Note: the PDK is modified. The flow below ran on ASAP7 with modified .lib files, in which the cells' delays, pin capacitances and power were randomly rescaled. The results are therefore not those of the original ASAP7. The other PDK files (.lef, .gds, wire RC) are unchanged.

<file path="src/rtl/ctrl_pkg.sv">
// ctrl_pkg: shared types and constants for the I2S transceiver APB driver.
//   state_e     - APB master FSM states (IDLE, SETUP, ACCESS)
//   op_e        - operation selected in IDLE (OP_CTRL, OP_STAT, OP_TX, OP_RX)
//   FLAG_*      - bit positions inside the status flag nibble
//   FLAGS_RESET - flag shadow value held until the first status read
//   op_is_write - 1 for operations that drive pwrite
package ctrl_pkg;

  typedef enum logic [1:0] {
    IDLE   = 2'd0,
    SETUP  = 2'd1,
    ACCESS = 2'd2
  } state_e;

  typedef enum logic [1:0] {
    OP_CTRL = 2'd0,
    OP_STAT = 2'd1,
    OP_TX   = 2'd2,
    OP_RX   = 2'd3
  } op_e;

  // Status nibble layout: {Tx_full, Tx_empty, Rx_full, Rx_empty}
  localparam int FLAG_RX_EMPTY = 0;
  localparam int FLAG_RX_FULL  = 1;
  localparam int FLAG_TX_EMPTY = 2;
  localparam int FLAG_TX_FULL  = 3;

  // Tx_full asserted so nothing is pushed before the first status read.
  localparam logic [3:0] FLAGS_RESET = 4'b1010;

  function automatic logic op_is_write(input op_e op);
    return (op == OP_CTRL) || (op == OP_TX);
  endfunction

endpackage

</file>
<file path="src/rtl/poll_timer.sv">
// poll_timer: down-counter that paces status re-polls while the driver idles.
//   pclk      in  clock
//   preset    in  async active-low reset (count -> 0)
//   i_load    in  reload the counter with i_load_val
//   i_load_val in  reload value (idle cycles - 1)
//   i_enable  in  count one idle cycle
//   o_expire  out terminal count reached while enabled
module poll_timer
#(
  parameter int WIDTH = 2
) (
  input  logic             pclk,
  input  logic             preset,
  input  logic             i_load,
  input  logic [WIDTH-1:0] i_load_val,
  input  logic             i_enable,
  output logic             o_expire
);

  logic [WIDTH-1:0] r_count;

  always_ff @(posedge pclk or negedge preset) begin
    if (!preset) begin
      r_count <= '0;
    end else if (i_load) begin
      r_count <= i_load_val;
    end else if (i_enable && (r_count != '0)) begin
      r_count <= r_count - WIDTH'(1);
    end
  end

  // Expire is combinational so the re-poll can be granted in the same
  // IDLE cycle the count runs out.
  assign o_expire = i_enable && (r_count == '0);

endmodule

</file>
<file path="src/rtl/i2s_apb_driver.sv">
// i2s_apb_driver: APB master that services an I2S transceiver's register map.
// Forwards control words and Tx samples as APB writes, drains the Rx FIFO
// with APB reads, and keeps a shadow of the transceiver status flags that is
// refreshed after every FIFO access and periodically while idle.
//   pclk, preset                  clock, async active-low reset
//   psel/penable/pwrite/paddr/pwdata, prdata, pready   APB master port
//   cfg_valid/cfg_data/cfg_ready  control word handshake
//   tx_valid/tx_data/tx_ready     Tx sample handshake
//   rx_valid/rx_data/rx_ready     Rx sample handshake
//   busy                          APB transfer in progress
//
// state  | meaning
// IDLE   | no transfer; pick next operation by priority
// SETUP  | psel=1, penable=0, address/data registered
// ACCESS | psel=1, penable=1, wait for pready
module i2s_apb_driver
  import ctrl_pkg::*;
#(
  parameter logic [31:0] CTRL_ADDR = 32'h0,
  parameter logic [31:0] TX_ADDR   = 32'h4,
  parameter logic [31:0] RX_ADDR   = 32'h8,
  parameter logic [31:0] STAT_ADDR = 32'hC,
  parameter int          POLL_GAP  = 4
) (
  input  logic        pclk,
  input  logic        preset,
  output logic        psel,
  output logic        penable,
  output logic        pwrite,
  output logic [31:0] paddr,
  output logic [31:0] pwdata,
  input  logic [31:0] prdata,
  input  logic        pready,
  input  logic        cfg_valid,
  input  logic [31:0] cfg_data,
  output logic        cfg_ready,
  input  logic        tx_valid,
  input  logic [31:0] tx_data,
  output logic        tx_ready,
  output logic        rx_valid,
  output logic [31:0] rx_data,
  input  logic        rx_ready,
  output logic        busy
);

  localparam int GAP_W = (POLL_GAP < 2) ? 1 : $clog2(POLL_GAP);
  // The grant itself happens in the last counted IDLE cycle, hence -1.
  localparam logic [GAP_W-1:0] GAP_LOAD = (POLL_GAP == 0) ? '0 : GAP_W'(POLL_GAP - 1);

  state_e      r_state;
  op_e         r_op;
  logic        r_psel;
  logic        r_penable;
  logic        r_pwrite;
  logic [31:0] r_paddr;
  logic [31:0] r_pwdata;
  logic        r_cfg_ready;
  logic        r_tx_ready;
  logic        r_rx_valid;
  logic [31:0] r_rx_data;
  logic [3:0]  r_flags;
  logic        r_stale;

  logic        w_is_idle;
  logic        w_cfg_pend;
  logic        w_tx_pend;
  logic        w_rx_pend;
  logic        w_poll_en;
  logic        w_poll_expire;
  logic        w_stat_due;
  logic        w_grant;
  op_e         w_op;
  logic [31:0] w_addr;
  logic [31:0] w_wdata;
  logic        w_unused_flags;

  always_comb begin
    w_is_idle = (r_state == IDLE);
    // A source still shows valid during its ready cycle; that word is
    // already consumed and must not be sent twice.
    w_cfg_pend = cfg_valid && !r_cfg_ready;
    w_tx_pend  = tx_valid && !r_tx_ready && !r_flags[FLAG_TX_FULL];
    w_rx_pend  = !r_flags[FLAG_RX_EMPTY] && (!r_rx_valid || rx_ready);
    w_poll_en  = w_is_idle && !r_stale && !w_cfg_pend && !w_tx_pend && !w_rx_pend;
    w_stat_due = r_stale || w_poll_expire;
    w_grant    = w_is_idle && (w_cfg_pend || w_stat_due || w_tx_pend || w_rx_pend);

    w_op = OP_RX;
    if (w_cfg_pend) begin
      w_op = OP_CTRL;
    end else if (w_stat_due) begin
      w_op = OP_STAT;
    end else if (w_tx_pend) begin
      w_op = OP_TX;
    end

    w_addr  = STAT_ADDR;
    w_wdata = '0;
    case (w_op)
      OP_CTRL: begin
        w_addr  = CTRL_ADDR;
        w_wdata = cfg_data;
      end
      OP_TX: begin
        w_addr  = TX_ADDR;
        w_wdata = tx_data;
      end
      OP_RX:   w_addr = RX_ADDR;
      default: w_addr = STAT_ADDR;
    endcase
  end

  poll_timer #(
    .WIDTH (GAP_W)
  ) u_poll_timer (
    .pclk       (pclk),
    .preset     (preset),
    .i_load     (w_grant),
    .i_load_val (GAP_LOAD),
    .i_enable   (w_poll_en),
    .o_expire   (w_poll_expire)
  );

  always_ff @(posedge pclk or negedge preset) begin
    if (!preset) begin
      r_state     <= IDLE;
      r_op        <= OP_STAT;
      r_psel      <= 1'b0;
      r_penable   <= 1'b0;
      r_pwrite    <= 1'b0;
      r_paddr     <= '0;
      r_pwdata    <= '0;
      r_cfg_ready <= 1'b0;
      r_tx_ready  <= 1'b0;
      r_rx_valid  <= 1'b0;
      r_rx_data   <= '0;
      r_flags     <= FLAGS_RESET;
      r_stale     <= 1'b1;
    end else begin
      r_cfg_ready <= 1'b0;
      r_tx_ready  <= 1'b0;
      if (r_rx_valid && rx_ready) r_rx_valid <= 1'b0;
      if (w_poll_expire) r_stale <= 1'b1;

      case (r_state)
        IDLE: begin
          if (w_grant) begin
            r_state   <= SETUP;
            r_op      <= w_op;
            r_psel    <= 1'b1;
            r_penable <= 1'b0;
            r_pwrite  <= op_is_write(w_op);
            r_paddr   <= w_addr;
            r_pwdata  <= w_wdata;
          end
        end
        SETUP: begin
          r_state   <= ACCESS;
          r_penable <= 1'b1;
        end
        ACCESS: begin
          if (pready) begin
            r_state   <= IDLE;
            r_psel    <= 1'b0;
            r_penable <= 1'b0;
            case (r_op)
              OP_CTRL: r_cfg_ready <= 1'b1;
              OP_STAT: begin
                r_flags <= prdata[3:0];
                r_stale <= 1'b0;
              end
              OP_TX: begin
                r_tx_ready <= 1'b1;
                r_stale    <= 1'b1;
              end
              OP_RX: begin
                // New data wins over a same-cycle consume, so rx_valid stays 1.
                r_rx_data  <= prdata;
                r_rx_valid <= 1'b1;
                r_stale    <= 1'b1;
              end
              default: r_stale <= 1'b1;
            endcase
          end
        end
        default: r_state <= IDLE;
      endcase
    end
  end

  // Rx_full and Tx_empty are shadowed with the rest of the nibble but do not
  // gate any operation.
  assign w_unused_flags = r_flags[FLAG_RX_FULL] ^ r_flags[FLAG_TX_EMPTY];

  assign psel      = r_psel;
  assign penable   = r_penable;
  assign pwrite    = r_pwrite;
  assign paddr     = r_paddr;
  assign pwdata    = r_pwdata;
  assign cfg_ready = r_cfg_ready;
  assign tx_ready  = r_tx_ready;
  assign rx_valid  = r_rx_valid;
  assign rx_data   = r_rx_data;
  assign busy      = (r_state != IDLE);

endmodule

</file>
<file path="config.mk">
export PLATFORM = asap7
export DESIGN_NAME = i2s_apb_driver
export DESIGN_NICKNAME = d
export VERILOG_FILES = /design/src/rtl/ctrl_pkg.sv /design/src/rtl/poll_timer.sv /design/src/rtl/i2s_apb_driver.sv
export SDC_FILE = /design/constraint.sdc
export NUM_CORES = 1
export LEC_CHECK = 0
export BUFFER_PORTS_ARGS = -buffer_cell BUFx4_ASAP7_75t_R
export CORE_MARGIN = 1
export CORE_UTILIZATION = 48
export CORNER = WC
export CTS_BUF_LIST = BUFx8_ASAP7_75t_R
export DETAILED_ROUTE_END_ITERATION = 12
export GPL_ROUTABILITY_DRIVEN = 0
export PLACE_DENSITY_LB_ADDON = 0.1
export SLEW_MARGIN = 20
export SYNTH_ARGS = -nofsm -noshare
export SYNTH_HDL_FRONTEND = slang
export SYNTH_HIERARCHICAL = 1
export SYNTH_MINIMUM_KEEP_SIZE = 0
export SYNTH_SLANG_ARGS = --single-unit
export WC_NLDM_LIB_FILES = /design/modified/asap7sc7p5t_AO_RVT_SS_nldm_211120.lib /design/modified/asap7sc7p5t_INVBUF_RVT_SS_nldm_220122.lib /design/modified/asap7sc7p5t_OA_RVT_SS_nldm_211120.lib /design/modified/asap7sc7p5t_SIMPLE_RVT_SS_nldm_211120.lib /design/modified/asap7sc7p5t_SEQ_RVT_SS_nldm_220123.lib
</file>
<file path="constraint.sdc">
# times in ps, capacitances in fF
create_clock -name pclk -period 1930 [get_ports pclk]
set_input_delay 386 -clock pclk [delete_from_list [all_inputs] [get_ports pclk]]
set_output_delay 386 -clock pclk [all_outputs]
set_load 10 [all_outputs]
</file>
<file path="asap7_excerpts/config.mk">
# Excerpt of asap7/config.mk
# The design's config.mk overrides what is set with ?=.
export DONT_USE_CELLS          = *x1p*_ASAP7* *xp*_ASAP7*
export DONT_USE_CELLS          += SDF* ICG*
export PLACE_DENSITY ?= 0.60
export MIN_ROUTING_LAYER       ?= M2
export MIN_CLK_ROUTING_LAYER   ?= M4
export MAX_ROUTING_LAYER       ?= M7
</file>
<file path="asap7_excerpts/tech.lef">
# Excerpt of asap7/lef/asap7_tech_1x_201209.lef
LAYER M1
  TYPE ROUTING ;
  DIRECTION VERTICAL ;
  PITCH 0.036 ;
  WIDTH 0.018 ;
END M1
LAYER M2
  TYPE ROUTING ;
  DIRECTION HORIZONTAL ;
  WIDTH 0.018 ;
  PITCH 0.045 0.036 ;
END M2
LAYER M3
  TYPE ROUTING ;
  DIRECTION VERTICAL ;
  PITCH 0.036 ;
  WIDTH 0.018 ;
END M3
LAYER M4
  TYPE ROUTING ;
  DIRECTION HORIZONTAL ;
  PITCH 0.048 ;
  WIDTH 0.024 ;
END M4
LAYER M5
  TYPE ROUTING ;
  DIRECTION VERTICAL ;
  PITCH 0.048 ;
  WIDTH 0.024 ;
END M5
LAYER M6
  TYPE ROUTING ;
  DIRECTION HORIZONTAL ;
  PITCH 0.064 ;
  WIDTH 0.032 ;
END M6
LAYER M7
  TYPE ROUTING ;
  DIRECTION VERTICAL ;
  PITCH 0.064 ;
  WIDTH 0.032 ;
  TYPE ROUTING ;
  DIRECTION VERTICAL ;
END M7
# Excerpt of asap7/lef/asap7sc7p5t_28_R_1x_220121a.lef
SITE asap7sc7p5t
  CLASS CORE ;
  SIZE 0.054 BY 0.270 ;
END asap7sc7p5t
</file>
<file path="asap7_excerpts/setRC.tcl">
# Excerpt of asap7/setRC.tcl
# Resistance in kohm and capacitance in fF, per um of wire. Final timing uses extracted values instead.
set_layer_rc -layer M2 -resistance 4.62311E-02 -capacitance 1.84542E-01
set_layer_rc -layer M3 -resistance 3.63251E-02 -capacitance 1.53955E-01
set_layer_rc -layer M4 -resistance 2.03083E-02 -capacitance 1.89434E-01
set_layer_rc -layer M5 -resistance 1.93005E-02 -capacitance 1.71593E-01
set_layer_rc -layer M6 -resistance 1.18619E-02 -capacitance 1.76146E-01
set_layer_rc -layer M7 -resistance 1.25311E-02 -capacitance 1.47030E-01
set_wire_rc -signal -resistance 3.23151E-02 -capacitance 1.73323E-01
set_wire_rc -clock -resistance 5.13971E-02 -capacitance 1.44549E-01
</file>
<file path="asap7_excerpts/modified/cells.lib">
/* modified .lib: these are not the original PDK's values */
/* Excerpt of the modified library that the flow read. Cells: for some kinds of gate, the type with
   the most total area after synthesis of run 1. Some cells of the worst setup path after layout of
   run 1 are included. Some of that path's arcs have their delay table, with only the index points
   near the path's slews and loads. Further tables are examples, with their first few index points
   only. Units and nominal conditions, the same in each file, are given once. Other cells,
   attributes and tables are omitted. */
/* /design/modified/asap7sc7p5t_AO_RVT_SS_nldm_211120.lib (modified) */
library (asap7sc7p5t_AO_RVT_SS_nldm_211120) {
  delay_model : table_lookup;
  capacitive_load_unit (1,ff);
  leakage_power_unit : "1pW";
  time_unit : "1ps";
  voltage_unit : "1V";
  input_threshold_pct_fall : 50;
  input_threshold_pct_rise : 50;
  nom_voltage : 0.63;
  output_threshold_pct_fall : 50;
  output_threshold_pct_rise : 50;
  slew_lower_threshold_pct_fall : 10;
  slew_lower_threshold_pct_rise : 10;
  slew_upper_threshold_pct_fall : 90;
  slew_upper_threshold_pct_rise : 90;
  lu_table_template (delay_template_7x7_x1) {
    variable_1 : input_net_transition;
    variable_2 : total_output_net_capacitance;
  }
  cell (AO32x1_ASAP7_75t_R) {
    area : 0.11664;
    leakage_power () {
      value : 1041.73;
    }
    pin (Y) {
      direction : output;
      function : "(A1 * A2 * A3) + (B1 * B2)";
      timing () {
        related_pin : "A1";
        timing_sense : positive_unate;
        timing_type : combinational;
        cell_rise (delay_template_7x7_x1) {
          index_1 ("5, 10");
          index_2 ("0.72, 1.44, 2.88");
          values ( \
            "39.8819, 47.1303, 59.8001", \
            "41.5596, 48.8267, 61.4534" \
          );
        }
      }
    }
    pin (A1) {
      direction : input;
      capacitance : 0.443629;
    }
    pin (A2) {
      direction : input;
      capacitance : 0.363711;
    }
    pin (A3) {
      direction : input;
      capacitance : 0.409596;
    }
    pin (B1) {
      direction : input;
      capacitance : 0.394622;
    }
    pin (B2) {
      direction : input;
      capacitance : 0.354439;
    }
  }
}
/* /design/modified/asap7sc7p5t_INVBUF_RVT_SS_nldm_220122.lib (modified) */
library (asap7sc7p5t_INVBUF_RVT_SS_nldm_211120) {
  lu_table_template (delay_template_7x7_x1) {
    variable_1 : input_net_transition;
    variable_2 : total_output_net_capacitance;
  }
  power_lut_template (power_template_7x7_x1) {
    variable_1 : input_transition_time;
    variable_2 : total_output_net_capacitance;
  }
  cell (BUFx2_ASAP7_75t_R) {
    area : 0.0729;
    leakage_power () {
      value : 1206.98;
    }
    pin (Y) {
      direction : output;
      function : "A";
      internal_power () {
        related_pin : "A";
        rise_power (power_template_7x7_x1) {
          index_1 ("5, 10, 20");
          index_2 ("1.44, 2.88, 5.76");
          values ( \
            "0.0876378, 0.0916294, 0.0947533", \
            "0.0864262, 0.0902842, 0.0934413", \
            "0.0837606, 0.0870298, 0.0903629" \
          );
        }
      }
    }
    pin (A) {
      direction : input;
      capacitance : 0.67871;
    }
  }
  cell (BUFx4_ASAP7_75t_R) {
    area : 0.10206;
    pin (Y) {
      direction : output;
      function : "A";
      timing () {
        related_pin : "A";
        timing_sense : positive_unate;
        timing_type : combinational;
        cell_rise (delay_template_7x7_x1) {
          index_1 ("5, 10");
          index_2 ("2.88, 5.76");
          values ( \
            "32.8425, 38.6834", \
            "34.5382, 40.4106" \
          );
        }
      }
    }
    pin (A) {
      direction : input;
      capacitance : 0.685256;
    }
  }
  cell (INVx1_ASAP7_75t_R) {
    area : 0.04374;
    leakage_power () {
      value : 629.371;
    }
    pin (Y) {
      direction : output;
      function : "!A";
    }
    pin (A) {
      direction : input;
      capacitance : 0.601917;
    }
  }
  cell (INVx4_ASAP7_75t_R) {
    area : 0.08748;
    pin (Y) {
      direction : output;
      function : "!A";
      timing () {
        related_pin : "A";
        timing_sense : negative_unate;
        timing_type : combinational;
        cell_rise (delay_template_7x7_x1) {
          index_1 ("40, 80, 160");
          index_2 ("2.88, 5.76");
          values ( \
            "25.5552, 34.6578", \
            "33.7159, 46.4908", \
            "44.0852, 61.4878" \
          );
        }
      }
    }
    pin (A) {
      direction : input;
      capacitance : 2.25778;
    }
  }
}
/* /design/modified/asap7sc7p5t_OA_RVT_SS_nldm_211120.lib (modified) */
library (asap7sc7p5t_OA_RVT_SS_nldm_211120) {
  lu_table_template (delay_template_7x7_x1) {
    variable_1 : input_net_transition;
    variable_2 : total_output_net_capacitance;
  }
  power_lut_template (power_template_7x7_x1) {
    variable_1 : input_transition_time;
    variable_2 : total_output_net_capacitance;
  }
  cell (OA21x2_ASAP7_75t_R) {
    area : 0.10206;
    leakage_power () {
      value : 3244.38;
    }
    pin (Y) {
      direction : output;
      function : "(A1 * B) + (A2 * B)";
      timing () {
        related_pin : "A1";
        timing_sense : positive_unate;
        timing_type : combinational;
        cell_rise (delay_template_7x7_x1) {
          index_1 ("10, 20");
          index_2 ("2.88, 5.76, 11.52");
          values ( \
            "49.9263, 63.3998, 88.6049", \
            "54.4811, 67.9647, 93.1754" \
          );
        }
      }
      internal_power () {
        related_pin : "B";
        when : "(!A1 * A2)";
        rise_power (power_template_7x7_x1) {
          index_1 ("5, 10");
          index_2 ("1.44, 2.88, 5.76");
          values ( \
            "0.0922282, 0.0962797, 0.100054", \
            "0.0909378, 0.0948465, 0.0986863" \
          );
        }
      }
    }
    pin (A1) {
      direction : input;
      capacitance : 0.718207;
    }
    pin (A2) {
      direction : input;
      capacitance : 0.760094;
    }
    pin (B) {
      direction : input;
      capacitance : 0.744251;
    }
  }
}
/* /design/modified/asap7sc7p5t_SIMPLE_RVT_SS_nldm_211120.lib (modified) */
library (asap7sc7p5t_SIMPLE_RVT_SS_nldm_211120) {
  lu_table_template (delay_template_7x7_x1) {
    variable_1 : input_net_transition;
    variable_2 : total_output_net_capacitance;
  }
  cell (AND3x1_ASAP7_75t_R) {
    area : 0.08748;
    leakage_power () {
      value : 949.914;
    }
    pin (Y) {
      direction : output;
      function : "(A * B * C)";
    }
    pin (A) {
      direction : input;
      capacitance : 0.658402;
    }
    pin (B) {
      direction : input;
      capacitance : 0.61336;
    }
    pin (C) {
      direction : input;
      capacitance : 0.612412;
    }
  }
  cell (AND4x1_ASAP7_75t_R) {
    area : 0.10206;
    pin (Y) {
      direction : output;
      function : "(A * B * C * D)";
      timing () {
        related_pin : "C";
        timing_sense : positive_unate;
        timing_type : combinational;
        cell_fall (delay_template_7x7_x1) {
          index_1 ("20, 40, 80");
          index_2 ("1.44, 2.88, 5.76, 11.52");
          values ( \
            "32.0634, 39.4508, 53.6015, 81.5833", \
            "38.6441, 46.0417, 60.2272, 88.2328", \
            "47.969, 55.5825, 69.9271, 97.85" \
          );
        }
      }
    }
    pin (A) {
      direction : input;
      capacitance : 0.663673;
    }
    pin (B) {
      direction : input;
      capacitance : 0.613129;
    }
    pin (C) {
      direction : input;
      capacitance : 0.608771;
    }
    pin (D) {
      direction : input;
      capacitance : 0.631777;
    }
  }
  cell (NAND2x1_ASAP7_75t_R) {
    area : 0.08748;
    leakage_power () {
      value : 1305.47;
    }
    pin (Y) {
      direction : output;
      function : "(!A) + (!B)";
    }
    pin (A) {
      direction : input;
      capacitance : 1.31336;
    }
    pin (B) {
      direction : input;
      capacitance : 1.31271;
    }
  }
  cell (NAND2x2_ASAP7_75t_R) {
    area : 0.1458;
    pin (Y) {
      direction : output;
      function : "(!A) + (!B)";
      timing () {
        related_pin : "B";
        timing_sense : negative_unate;
        timing_type : combinational;
        cell_rise (delay_template_7x7_x1) {
          index_1 ("160, 320");
          index_2 ("2.88, 5.76");
          values ( \
            "80.0267, 107.559", \
            "108.215, 145.74" \
          );
        }
      }
    }
    pin (A) {
      direction : input;
      capacitance : 2.54353;
    }
    pin (B) {
      direction : input;
      capacitance : 2.71355;
    }
  }
  cell (NOR2x1_ASAP7_75t_R) {
    area : 0.08748;
    leakage_power () {
      value : 1041.45;
    }
    pin (Y) {
      direction : output;
      function : "(!A * !B)";
      timing () {
        related_pin : "B";
        timing_sense : negative_unate;
        timing_type : combinational;
        cell_fall (delay_template_7x7_x1) {
          index_1 ("40, 80");
          index_2 ("0.72, 1.44, 2.88, 5.76");
          values ( \
            "27.6009, 34.5743, 45.4658, 64.3815", \
            "37.3778, 47.1957, 62.1422, 84.9567" \
          );
        }
      }
    }
    pin (A) {
      direction : input;
      capacitance : 1.06243;
    }
    pin (B) {
      direction : input;
      capacitance : 1.07989;
    }
  }
  cell (OR5x1_ASAP7_75t_R) {
    area : 0.11664;
    leakage_power () {
      value : 864.229;
    }
    pin (Y) {
      direction : output;
      function : "(A) + (B) + (C) + (D) + (E)";
    }
    pin (A) {
      direction : input;
      capacitance : 0.66662;
    }
    pin (B) {
      direction : input;
      capacitance : 0.59994;
    }
    pin (C) {
      direction : input;
      capacitance : 0.597808;
    }
    pin (D) {
      direction : input;
      capacitance : 0.599574;
    }
    pin (E) {
      direction : input;
      capacitance : 0.650905;
    }
  }
  cell (OR5x2_ASAP7_75t_R) {
    area : 0.13122;
    pin (Y) {
      direction : output;
      function : "(A) + (B) + (C) + (D) + (E)";
      timing () {
        related_pin : "B";
        timing_sense : positive_unate;
        timing_type : combinational;
        cell_fall (delay_template_7x7_x1) {
          index_1 ("20, 40");
          index_2 ("23.04, 46.08, 92.16");
          values ( \
            "195.9, 269.883, 411.708", \
            "200.578, 274.51, 416.337" \
          );
        }
      }
    }
    pin (A) {
      direction : input;
      capacitance : 0.665682;
    }
    pin (B) {
      direction : input;
      capacitance : 0.596261;
    }
    pin (C) {
      direction : input;
      capacitance : 0.593981;
    }
    pin (D) {
      direction : input;
      capacitance : 0.597216;
    }
    pin (E) {
      direction : input;
      capacitance : 0.649319;
    }
  }
  cell (TIEHIx1_ASAP7_75t_R) {
    area : 0.04374;
    leakage_power () {
      value : 1.23009;
    }
    pin (H) {
      direction : output;
      function : "1";
    }
  }
}
/* /design/modified/asap7sc7p5t_SEQ_RVT_SS_nldm_220123.lib (modified) */
library (asap7sc7p5t_SEQ_RVT_SS_nldm_220123) {
  lu_table_template (delay_template_7x7) {
    variable_1 : input_net_transition;
    variable_2 : total_output_net_capacitance;
  }
  power_lut_template (passive_power_template_7x1) {
    variable_1 : input_transition_time;
  }
  cell (DFFASRHQNx1_ASAP7_75t_R) {
    area : 0.37908;
    leakage_power () {
      value : 3003.29;
    }
    pin (QN) {
      direction : output;
      function : "IQN";
      timing () {
        related_pin : "CLK";
        timing_sense : non_unate;
        timing_type : rising_edge;
        cell_rise (delay_template_7x7) {
          index_1 ("5, 10, 20");
          index_2 ("0.72, 1.44");
          values ( \
            "106.33, 117.794", \
            "108.927, 120.412", \
            "114.17, 125.666" \
          );
        }
      }
    }
    pin (CLK) {
      direction : input;
      capacitance : 0.516439;
      internal_power () {
        when : "(!D * !RESETN * !SETN * !QN)";
        rise_power (passive_power_template_7x1) {
          index_1 ("5, 10, 20");
          values ( \
            "0.163446, 0.162236, 0.160319" \
          );
        }
      }
    }
    pin (D) {
      direction : input;
      capacitance : 0.628095;
    }
    pin (RESETN) {
      direction : input;
      capacitance : 0.83779;
    }
    pin (SETN) {
      direction : input;
      capacitance : 1.22143;
    }
    ff (IQN,IQNN) {
      clear : "!SETN";
      clocked_on : "CLK";
      next_state : "!D";
      preset : "!RESETN";
    }
  }
}
</file>
Results with the modified .lib:
### The excerpt's cells in the synthesized netlist of run 1

Instances and area:

| cell type | count | area (um^2) |
|---|---|---|
| DFFASRHQNx1 | 81 | 30.705 |
| OA21x2 | 69 | 7.042 |
| BUFx2 | 53 | 3.864 |
| AO32x1 | 33 | 3.849 |
| INVx1 | 82 | 3.587 |
| NAND2x1 | 36 | 3.149 |
| AND3x1 | 7 | 0.612 |
| OR5x1 | 2 | 0.233 |
| AND4x1 | 2 | 0.204 |
| NOR2x1 | 2 | 0.175 |
| NAND2x2 | 1 | 0.146 |
| OR5x2 | 1 | 0.131 |
| INVx4 | 1 | 0.087 |
| TIEHIx1 | 2 | 0.087 |
| types not in the excerpt (13) | 58 | 5.803 |
| total | 430 | 59.676 |

### Cell delays on the worst setup path of the routed design of run 1

Extracted parasitics: loads include the wires, and delays are computed at the effective capacitance, not at the whole load.

| start of the path | value |
|---|---|
| kind | input-to-reg |
| input arrival | 386.0 ps |

Arcs:

| cell type | pins | edge in and out | input wire delay (ps) | input transition (ps) | load (fF) | arc delay (ps) | arrival at the output (ps) |
|---|---|---|---|---|---|---|---|
| BUFx4 | A to Y | rise to rise | 0.1 | 0.4 | 2.30 | 30.1 | 416.2 |
| OA21x2 | A1 to Y | rise to rise | 0.1 | 18.4 | 3.90 | 58.3 | 474.7 |
| NOR2x1 | B to Y | rise to fall | 0.5 | 50.8 | 2.84 | 49.4 | 524.6 |
| AND4x1 | C to Y | fall to fall | 0.4 | 56.7 | 3.66 | 53.6 | 578.6 |
| AND3x1 | C to Y | fall to fall | 0.4 | 45.4 | 1.46 | 39.5 | 618.5 |
| OR5x2 | B to Y | fall to fall | 0.1 | 22.1 | 23.50 | 192.8 | 811.4 |
| NAND2x2 | B to Y | fall to rise | 10.3 | 194.1 | 4.78 | 105.4 | 927.1 |
| BUFx2 | A to Y | rise to rise | 0.2 | 128.6 | 30.24 | 143.5 | 1070.8 |
| INVx6 | A to Y | rise to fall | 6.0 | 230.3 | 7.30 | 59.7 | 1136.5 |
| INVx4 | A to Y | fall to rise | 0.7 | 74.5 | 2.48 | 30.8 | 1168.0 |
| OAI21x1 | B to Y | rise to fall | 0.2 | 37.2 | 0.83 | 28.2 | 1196.4 |
| OA22x2 | B2 to Y | fall to fall | 0.1 | 38.7 | 0.72 | 62.7 | 1259.1 |

| end of the path | value |
|---|---|
| arrival | 1259.2 ps |
| required time | 1994.8 ps |
| path slack | 735.6 ps |

Results with the modified .lib:
==> impl_metrics.py, run 1 <==
metrics = {
    "logic_synthesis": {
        "cell_variety_after_synth": 27,
        "syn_avg_cell_area_um2": 0.1388,
        "synthesis.area_um2": 59.68,
        "synthCells": 430,
        "yosysMostFrequentCell": "INVx1_ASAP7_75t_R",
        "count_of_warnings_emitted_by_yosys": 33,
        "netlist.area_leader.share_pct": 51.45,
        "synth-seq-cells": 81,
        "yosys-top-cells-area": "DFFASRHQNx1_ASAP7_75t_R 51%, OA21x2_ASAP7_75t_R 12%, BUFx2_ASAP7_75t_R 6.5%",
        "synth-async-reset-ratio_pct": 100.0,
        "yosys_most_used_dff": "DFFASRHQNx1_ASAP7_75t_R",
        "synth_seq_area_share_pct": 51.45,
        "yosys-top-cells-count": "82 x INVx1_ASAP7_75t_R, 81 x DFFASRHQNx1_ASAP7_75t_R, 69 x OA21x2_ASAP7_75t_R",
        "library_cell_occupying_the_most_area_in_the_post_synthesis_netlist": "DFFASRHQNx1_ASAP7_75t_R",
    },
    "flow_run": {
        "maxCapViolations": 0,
    },
    "route": {
        "wl_m3_um": 623,
        "detailedRoute.firstPassIterationCount": 4,
        "via_total_after_detailed_routing": 4772,
        "drc_errors": 0,
        "dr.first_iter.drc_count": 107,
        "wirelength_m2_um": 473,
        "m4_length_um": 146,
        "final_antenna_net_count": 0,
        "wl_um": 1353,
        "post_drt_via_cell_ratio": 6.230,
        "post_drt_wl_per_cell_um": 1.766,
    },
    "critical_path": {
        "cpLargestDelayFamily": "simple AND/OR/NAND/NOR gates",
        "criticalPathCategory": "input pin to flop",
        "timing.critical_path.arrival_ps": 1259,
        "critical_path.endpoint_type": "flop",
        "path_buf_inv": 4,
        "path_depth": 12,
        "cp_slowest_stage_delay_ps": 193,
        "cp.required_ps": 1995,
        "cp_max_fo": 33,
        "startpoint_type": "input pin",
        "timing.critical_path.slowest_stage_cell": "OR5x2_ASAP7_75t_R",
        "worstPathCellList": "BUFx4, OA21x2, NOR2x1, AND4x1, AND3x1, OR5x2, NAND2x2, BUFx2, INVx6, INVx4, OAI21x1, OA22x2",
        "worst-r2r-cell-count": 10,
    },
    "pwr": {
        "power_dens_cells_nw_per_um2": 3124,
        "static_leakage_power_nw": 658.4,
        "worst_ir_drop_on_vdd_mv": 1.837,
    },
    "global_routing": {
        "grt_pass1_wl_um": 2127,
        "grt_start_max_net_pins": 66,
        "grtUsageTotal_pct": 9.382,
        "grt_overflow": 0,
        "grt_pass1_vias": 4469,
    },
    "clock_network": {
        "cts_tree": "built",
        "clk_transition_reported_paths_ps": 25,
        "post_cts.resized_instances": 0,
        "clock_tree.buffer_depth": 2,
        "cts_max_level": 3,
        "cts_buffers": 9,
        "cts.hold.buffers_added": 0,
        "clock_sink_count": 81,
        "clk-insertion-delay-late_ps": 79,
        "post-cts-setup-buffers": 0,
        "clockRootBuffer": "BUFx8_ASAP7_75t_R",
    },
    "sta": {
        "post-route-period-util_pct": 61.89,
        "rsz_0062_raised_after_global_routing": "false",
        "final_max_slew_viol_count": 0,
        "skew_ps": 5.180,
        "tightest_slew_ps": 235.3,
        "slew_headroom_pct": 26.46,
        "timing.setup.tns_ps": 0,
        "hold_viol": 0,
        "clock.fmax_ghz": 0.8372,
        "hold-worst-slack_ps": 124.0,
        "layout_min_cycle_time_ps": 1194,
        "setup_violations": 0,
    },
    "min_path": {
        "depth_of_the_worst_hold_timing_path": 1,
        "hp-class": "flop to flop",
    },
    "die": {
        "design.portCount": 205,
        "die_area_um2": 172.9,
        "placeableCoreArea_um2": 123.1,
        "die_height_um": 13.15,
        "floorplan.die.width_um": 13.15,
        "placement_rows": 41,
        "initial_core_util_pct": 48.46,
    },
    "finish": {
        "area_growth_pct": 41.07,
        "final-instance-count-excl-fill": 766,
        "ant_diodes": 0,
        "drive_above_1_share_pct": 40.35,
        "final_net_count": 781,
    },
    "placed_design": {
        "sum_of_net_half_perimeters_after_detailed_placement_um": 1033,
        "port_buf_inserts": 174,
        "post-place-cells": 746,
    },
    "outcome": {
        "outcome": "finished, final reports clean",
    },
}
-- layout make-up --
type                       count  area [um^2]
tap                           82        2.391
inverter                      84        3.791
clock inverter                 4       0.2479
timing repair buffer         184        19.26
sequential                    81        30.71
tie                          113        4.943
clock buffer                  12        2.100
multi-input combinational    206        20.75
fill                         713        38.96
-- report_power, final --
part           internal (mW)  switching (mW)  total (mW)
registers             0.0538          0.0129      0.0668
clock network         0.0109          0.0153      0.0262
logic                 0.0504           0.119       0.170
total                  0.115           0.147       0.263
-- worst paths after layout --
path	startpoint	to	slack, ps
setup / recovery	rx_ready	u_poll_timer/r_count[0]	736
hold / removal	paddr[2]	paddr[2]	124
setup reg to reg	r_state[0]	u_poll_timer/r_count[0]	879
hold reg to reg	paddr[2]	paddr[2]	124
max in group asynchronous	preset	rx_data[4]	1363
min in group asynchronous	preset	pwdata[16]	321
-- logic make-up after synthesis --
| group | after synthesis | share of synthesized area [%] |
|---|---|---|
| other | 3 | 0.2199 |
| flip-flops | 81 | 51.45 |
| buffers and inverters | 140 | 13.56 |
| AND/OR/NAND/NOR | 56 | 8.649 |
| AO/OA/AOI/OAI | 150 | 26.12 |
-- cells in the final DEF (no fill, tap or decap), drive strengths merged --
master       n
AOI21        1
AO221        1
NAND2       37
OR5          3
AOI22        1
DFFASRHQN   81
NAND3        1
OAI22        1
OA22         1
TIEHI       83
AND4         2
INV         88
AOI211       1
BUF        196
AND3         7
AO21        37
AO32        33
OAI21        5
NOR2         2
AND2         4
TIELO       30
OA21        69
-- through the flow --
stage	power [mW]	cell area (um^2)	worst slack, ps	utilization (%)
2_1_floorplan	0.2054	64.49	956.2	-
3_3_place_gp	0.2358	80.67	681.3	65.51
3_5_place_dp	0.2374	80.85	665.1	65.65
4_1_cts	0.2638	83.19	750.2	67.56
5_1_grt	0.2720	84.18	716.3	68.36
6_report	0.2630	84.18	735.6	68.36
-- sequential cells by signal, indices dropped and copies added (netlist names) --
name and count:
pwdata 32, rx_data 32, paddr 2, r_flags 2
r_op 2, r_state 2, u_poll_timer/r_count 2, cfg_ready 1
penable 1, psel 1, pwrite 1, r_stale 1
rx_valid 1, tx_ready 1
-- routing by layer --
layer	up-vias	part of all wire [%]	track usage, %
M2	2510	35	21.01
M5	0	8.1	5.181
M6	0	0	0
M3	357	46	17.06
M1	1778	-	-
M4	127	11	3.475
M7	-	0	0
Note: power is estimated with default switching activity, not from simulation.
==> inputs of run 2 (changes only) <==
clock period = 1130 ps   (was 1930 ps; I/O delays follow)
Results with the modified .lib:
==> impl_metrics.py, run 2 (synthesis results as in run 1) <==
metrics = {
    "outcome": {
        "outcome": "finished, final reports clean",
    },
    "route": {
        "dr.first_iter.drc_count": 117,
        "post_drt_wl_per_cell_um": 1.760,
        "wl_um": 1350,
        "drc_errors": 0,
        "final_antenna_net_count": 0,
        "wl_m3_um": 610,
        "via_total_after_detailed_routing": 4777,
        "detailedRoute.firstPassIterationCount": 3,
        "m4_length_um": 126,
        "post_drt_via_cell_ratio": 6.228,
        "wirelength_m2_um": 482,
    },
    "sta": {
        "timing.setup.tns_ps": 0,
        "rsz_0062_raised_after_global_routing": "false",
        "tightest_slew_ps": 235.6,
        "slew_headroom_pct": 26.39,
        "clock.fmax_ghz": 1.174,
        "final_max_slew_viol_count": 0,
        "hold_viol": 0,
        "layout_min_cycle_time_ps": 851.8,
        "setup_violations": 0,
        "post-route-period-util_pct": 75.38,
        "skew_ps": 4.921,
    },
    "min_path": {
        "hp-class": "flop to flop",
    },
    "clock_network": {
        "cts_tree": "built",
        "cts_buffers": 9,
        "clk-insertion-delay-late_ps": 79,
        "cts.hold.buffers_added": 0,
        "clockRootBuffer": "BUFx8_ASAP7_75t_R",
        "post-cts-setup-buffers": 0,
        "cts_max_level": 3,
        "clk_transition_reported_paths_ps": 26,
        "post_cts.resized_instances": 0,
        "clock_sink_count": 81,
        "clock_tree.buffer_depth": 2,
    },
    "global_routing": {
        "grt_start_max_net_pins": 66,
        "grt_pass1_wl_um": 2137,
        "grtUsageTotal_pct": 9.444,
        "grt_pass1_vias": 4501,
        "grt_overflow": 0,
    },
    "pwr": {
        "worst_ir_drop_on_vdd_mv": 2.967,
        "power_dens_cells_nw_per_um2": 5317,
        "static_leakage_power_nw": 655.6,
        "power.total_mw": 0.4464,
    },
    "die": {
        "die_height_um": 13.15,
        "placeableCoreArea_um2": 123.1,
        "floorplan.die.width_um": 13.15,
        "placement_rows": 41,
        "initial_core_util_pct": 48.46,
        "design.portCount": 205,
        "die_area_um2": 172.9,
    },
    "finish": {
        "final_net_count": 782,
        "area_growth_pct": 40.68,
        "final_cell_mix": "174 x BUFx4_ASAP7_75t_R, 83 x INVx1_ASAP7_75t_R, 83 x TIEHIx1_ASAP7_75t_R",
        "register_area_um2": 30.71,
        "ant_diodes": 0,
        "final.fill_count": 644,
        "multiInputGateArea_um2": 20.75,
        "commonest_non_fill_non_tap_cell_in_the_layout": "BUFx4_ASAP7_75t_R",
        "drive_above_1_share_pct": 40.58,
    },
    "critical_path": {
        "timing.critical_path.slowest_stage_cell": "DFFASRHQNx1_ASAP7_75t_R",
        "cp_max_fo": 36,
        "cp_slowest_stage_delay_ps": 171,
        "startpoint_type": "flop",
        "criticalPathCategory": "flop to flop",
        "cp.required_ps": 1168,
        "worstPathCellList": "AND2x2, AND4x1, AND3x1, OR5x2, NAND2x2, BUFx3, OA21x2",
        "timing.critical_path.arrival_ps": 889,
        "critical_path.endpoint_type": "flop",
    },
    "placed_design": {
        "port_buf_inserts": 174,
        "sum_of_net_half_perimeters_after_detailed_placement_um": 1045,
    },
    "flow_run": {
        "maxCapViolations": 0,
    },
}
[run 2: cell count changes in the layout (fill, tap and decap cells not counted), sizes merged]
| cell | delta |
|---|---|
| INV | +3 |
| BUF | -2 |
[run 2: critical path: cells and delay by family (launching register included)]
kind            cells  cell delay [ps]
buf+inv             1              103
flops               1              171
compound gates      1               75
simple gates        5              449
[run 2: worst paths after layout]
kind                         endpoint  cells after the start  slack [ps]        from
hold reg to reg              paddr[2]                      1         130    paddr[2]
setup reg to reg           pwdata[18]                      7         278  r_state[0]
setup / recovery           pwdata[18]                      7         278  r_state[0]
min in group asynchronous  pwdata[31]                      1         160      preset
hold / removal               paddr[2]                      1         130    paddr[2]
max in group asynchronous  pwdata[12]                      4         701      preset
[run 2: per-stage QoR]
step | setup slack, ps | area (um^2) | instances | util, % | hold slack (ps)
after detailed placement | 217.9 | 80.93 | 747 | 65.72 | 128.4
after floorplan | 316.2 | 64.49 | 540 | - | 119.8
after global placement | 225.7 | 80.76 | 745 | 65.58 | 129.0
final | 278.2 | 83.95 | 767 | 68.17 | 129.6
after global routing | 254.2 | 83.95 | 767 | 68.17 | 136.8
after CTS | 281.6 | 83.05 | 763 | 67.44 | 130.2
[run 2: power by group]
group | internal, mW | switching (mW) | total (mW) | leakage [nW]
Combinational | 0.0860 | 0.204 | 0.290 | 473
Clock | 0.0150 | 0.0272 | 0.0422 | 26.2
Sequential | 0.0918 | 0.0221 | 0.114 | 156
[run 2: routing by layer]
metal  GRT usage [%]  share of wire, %
M5             6.147               9.6
M4             3.112               9.3
M3             17.36                45
M2             20.45                36
M6                 0                 0
M7                 0                 0
[run 2: area by class of cell]
type                       count  share of cell area [%]
timing repair buffer         185                   22.94
tap                           82                   2.848
multi-input combinational    206                   24.71
sequential                    81                   36.58
inverter                      84                   4.515
tie                          113                   5.887
clock inverter                 7                  0.6426
clock buffer                   9                   1.876
==> inputs of run 3 (changes only) <==
ABC_AREA = 1   (was default)
clock period = 810 ps   (was 1130 ps; I/O delays follow)
Results with the modified .lib:
==> impl_metrics.py, run 3 <==
metrics = {
    "sta": {
        "final_max_slew_viol_count": 0,
        "post-route-period-util_pct": 93.45,
        "skew_ps": 4.528,
        "clock.fmax_ghz": 1.321,
        "slew_headroom_pct": 29.29,
        "final.setup.worst_slack_ps": 53.02,
        "tightest_slew_ps": 226.3,
        "setup_violations": 0,
        "timing.setup.tns_ps": 0,
        "rsz_0062_raised_after_global_routing": "false",
        "hold_viol": 0,
        "layout_min_cycle_time_ps": 757.0,
    },
    "clock_network": {
        "cts_buffers": 9,
        "post-cts-setup-buffers": 0,
        "cts_max_level": 3,
        "clock_tree.buffer_depth": 2,
        "post_cts.resized_instances": 0,
        "clk_transition_reported_paths_ps": 25,
        "cts.hold.buffers_added": 0,
        "clk-insertion-delay-late_ps": 79,
        "clockRootBuffer": "BUFx8_ASAP7_75t_R",
        "clock_sink_count": 81,
        "cts_tree": "built",
    },
    "pwr": {
        "power_dens_cells_nw_per_um2": 7519,
        "worst_ir_drop_on_vdd_mv": 4.909,
        "static_leakage_power_nw": 563.8,
    },
    "global_routing": {
        "groute.layer.m4.usage_pct": 4.811,
        "busiest_layer": "M2",
        "grt_pass1_wl_um": 2163,
        "grtUsageTotal_pct": 9.381,
        "grtUsagem3_pct": 17.93,
        "grt_start_max_net_pins": 53,
        "grt_pass1_vias": 4537,
        "gr-usage-m2_pct": 19.65,
        "grt_overflow": 0,
    },
    "finish": {
        "ant_diodes": 0,
        "area_growth_pct": 39.69,
        "final_cell_area_um2": 85.91,
        "final_cell_mix": "174 x BUFx4_ASAP7_75t_R, 89 x INVx1_ASAP7_75t_R, 83 x TIEHIx1_ASAP7_75t_R",
        "drive_above_1_share_pct": 31.72,
        "final_net_count": 800,
        "commonest_non_fill_non_tap_cell_in_the_layout": "BUFx4_ASAP7_75t_R",
        "final.fill_count": 699,
    },
    "critical_path": {
        "cpLargestDelayFamily": "buffers and inverters",
        "criticalPathCategory": "flop to flop",
        "timing.critical_path.arrival_ps": 793,
        "cp_slowest_stage_delay_ps": 146,
        "path_buf_inv": 5,
        "cp_max_fo": 38,
        "reg2reg_slack_ps": 53,
        "timing.critical_path.slowest_stage_cell": "DFFASRHQNx1_ASAP7_75t_R",
        "cp.required_ps": 846,
        "startpoint_type": "flop",
        "critical_path.most_common_cell": "AOI21x1_ASAP7_75t_R",
        "worstPathCellList": "INVx1, AOI21x1, NOR2x1, AND4x1, AND3x1, INVx1, AND2x2, AOI21x1, INVx2, BUFx3, AOI21x1, AOI21x1, INVx1",
        "timing.rr.end": "paddr[3]",
        "reg2reg_from": "r_flags[0]",
        "critical_path.endpoint_type": "flop",
        "worst-r2r-cell-count": 13,
    },
    "die": {
        "initial_core_util_pct": 49.22,
        "die_area_um2": 177.4,
        "floorplan.die.width_um": 13.32,
        "die_height_um": 13.32,
        "placeableCoreArea_um2": 124.9,
        "design.portCount": 205,
        "placement_rows": 41,
    },
    "outcome": {
        "outcome": "finished, final reports clean",
    },
    "logic_synthesis": {
        "synth-seq-cells": 81,
        "yosys-top-cells-area": "DFFASRHQNx1_ASAP7_75t_R 50%, AOI21x1_ASAP7_75t_R 8.5%, AOI22x1_ASAP7_75t_R 7.6%",
        "netlist.area_leader.share_pct": 49.93,
        "synth_seq_area_share_pct": 49.93,
        "yosys_most_used_dff": "DFFASRHQNx1_ASAP7_75t_R",
        "library_cell_occupying_the_most_area_in_the_post_synthesis_netlist": "DFFASRHQNx1_ASAP7_75t_R",
        "synthCells": 444,
        "synth-async-reset-ratio_pct": 100.0,
        "cell_variety_after_synth": 25,
        "yosys-top-cells-count": "88 x INVx1_ASAP7_75t_R, 81 x DFFASRHQNx1_ASAP7_75t_R, 45 x AOI21x1_ASAP7_75t_R, 45 x BUFx2_ASAP7_75t_R, 40 x AND3x1_ASAP7_75t_R",
        "count_of_warnings_emitted_by_yosys": 33,
        "syn_avg_cell_area_um2": 0.1385,
        "synthesis.area_um2": 61.50,
        "yosysMostFrequentCell": "INVx1_ASAP7_75t_R",
    },
    "route": {
        "detailedRoute.firstPassIterationCount": 3,
        "via_total_after_detailed_routing": 4647,
        "drc_errors": 0,
        "final_antenna_net_count": 0,
        "wl_um": 1336,
        "post_drt_wl_per_cell_um": 1.702,
        "dr.first_iter.drc_count": 99,
        "post_drt_via_cell_ratio": 5.920,
    },
    "placed_design": {
        "post_dp_cell_area_um2": 82.86,
        "sum_of_net_half_perimeters_after_detailed_placement_um": 1044,
        "port_buf_inserts": 174,
        "preCtsSetupSlack_ps": -2.303,
    },
    "min_path": {
        "hp-class": "input pin to async pin",
    },
    "flow_run": {
        "maxCapViolations": 0,
    },
}
==> run 3: cell count changes in the layout (fill, tap and decap cells not counted), sizes merged, moves of 2 or more <==
| cell | previous run | this run |
|---|---|---|
| OA21 | 69 | 1 |
| AOI21 | 1 | 45 |
| NOR2 | 2 | 38 |
| AND3 | 7 | 42 |
| NAND2 | 37 | 3 |
| AO32 | 33 | 0 |
| AOI22 | 1 | 32 |
| BUF | 194 | 200 |
| INV | 91 | 97 |
| AND2 | 4 | 9 |
| OR5 | 3 | 0 |
| OAI21 | 5 | 3 |
| OR2 | 0 | 2 |
==> run 3: worst max-delay path by stage <==
stage | start | end | slack, ps | cells past startpoint
after detailed placement | rx_ready | paddr[3] | -2 | 14
final | r_flags[0] | paddr[3] | 53 | 13
after CTS | r_flags[0] | paddr[3] | 50 | 13
after floorplan | rx_valid | u_poll_timer/r_count[1] | 38 | 14
after global placement | rx_ready | paddr[3] | 11 | 14
after global routing | r_flags[0] | r_op[0] | 24 | 13
==> run 3: cell families after synthesis <==
logic type,share of synthesized area (%)
flip-flops,49.93
AO/OA/AOI/OAI,21.98
AND/OR/NAND/NOR,13.96
buffers and inverters,13.92
other,0.2134
==> run 3: final cells by class <==
type / count / area, um^2 / share of cell area [%]
Sequential cell: 81 / 30.71 / 35.74
Multi-Input combinational cell: 212 / 22.10 / 25.73
Tie cell: 113 / 4.943 / 5.754
Tap cell: 82 / 2.391 / 2.783
Clock inverter: 3 / 0.1895 / 0.2206
Clock buffer: 13 / 2.274 / 2.648
Inverter: 94 / 4.228 / 4.922
Timing Repair Buffer: 187 / 19.07 / 22.20
==> run 3: where the power goes <==
| group | switching, mW | internal [mW] |
|---|---|---|
| Clock | 0.0357 | 0.0278 |
| Combinational | 0.301 | 0.121 |
| Sequential | 0.0324 | 0.128 |
==> run 3: per-stage QoR <==
step | instances | power, mW | hold WS, ps | utilization (%)
floorplan | 554 | 0.5036 | 101.6 | -
global placement | 765 | 0.5788 | 122.4 | 66.32
detailed placement | 765 | 0.5838 | 127.7 | 66.32
CTS | 781 | 0.6482 | 104.9 | 68.29
global route | 785 | 0.6717 | 94.84 | 68.76
finish | 785 | 0.6459 | 99.03 | 68.76
==> run 3: per-layer routing <==
| layer | routed length, um | vias to the layer above |
|---|---|---|
| M4 | 158 | 119 |
| M3 | 629 | 349 |
| M7 | 0 | - |
| M2 | 453 | 2407 |
| M1 | - | 1772 |
| M6 | 0 | 0 |
| M5 | 94 | 0 |
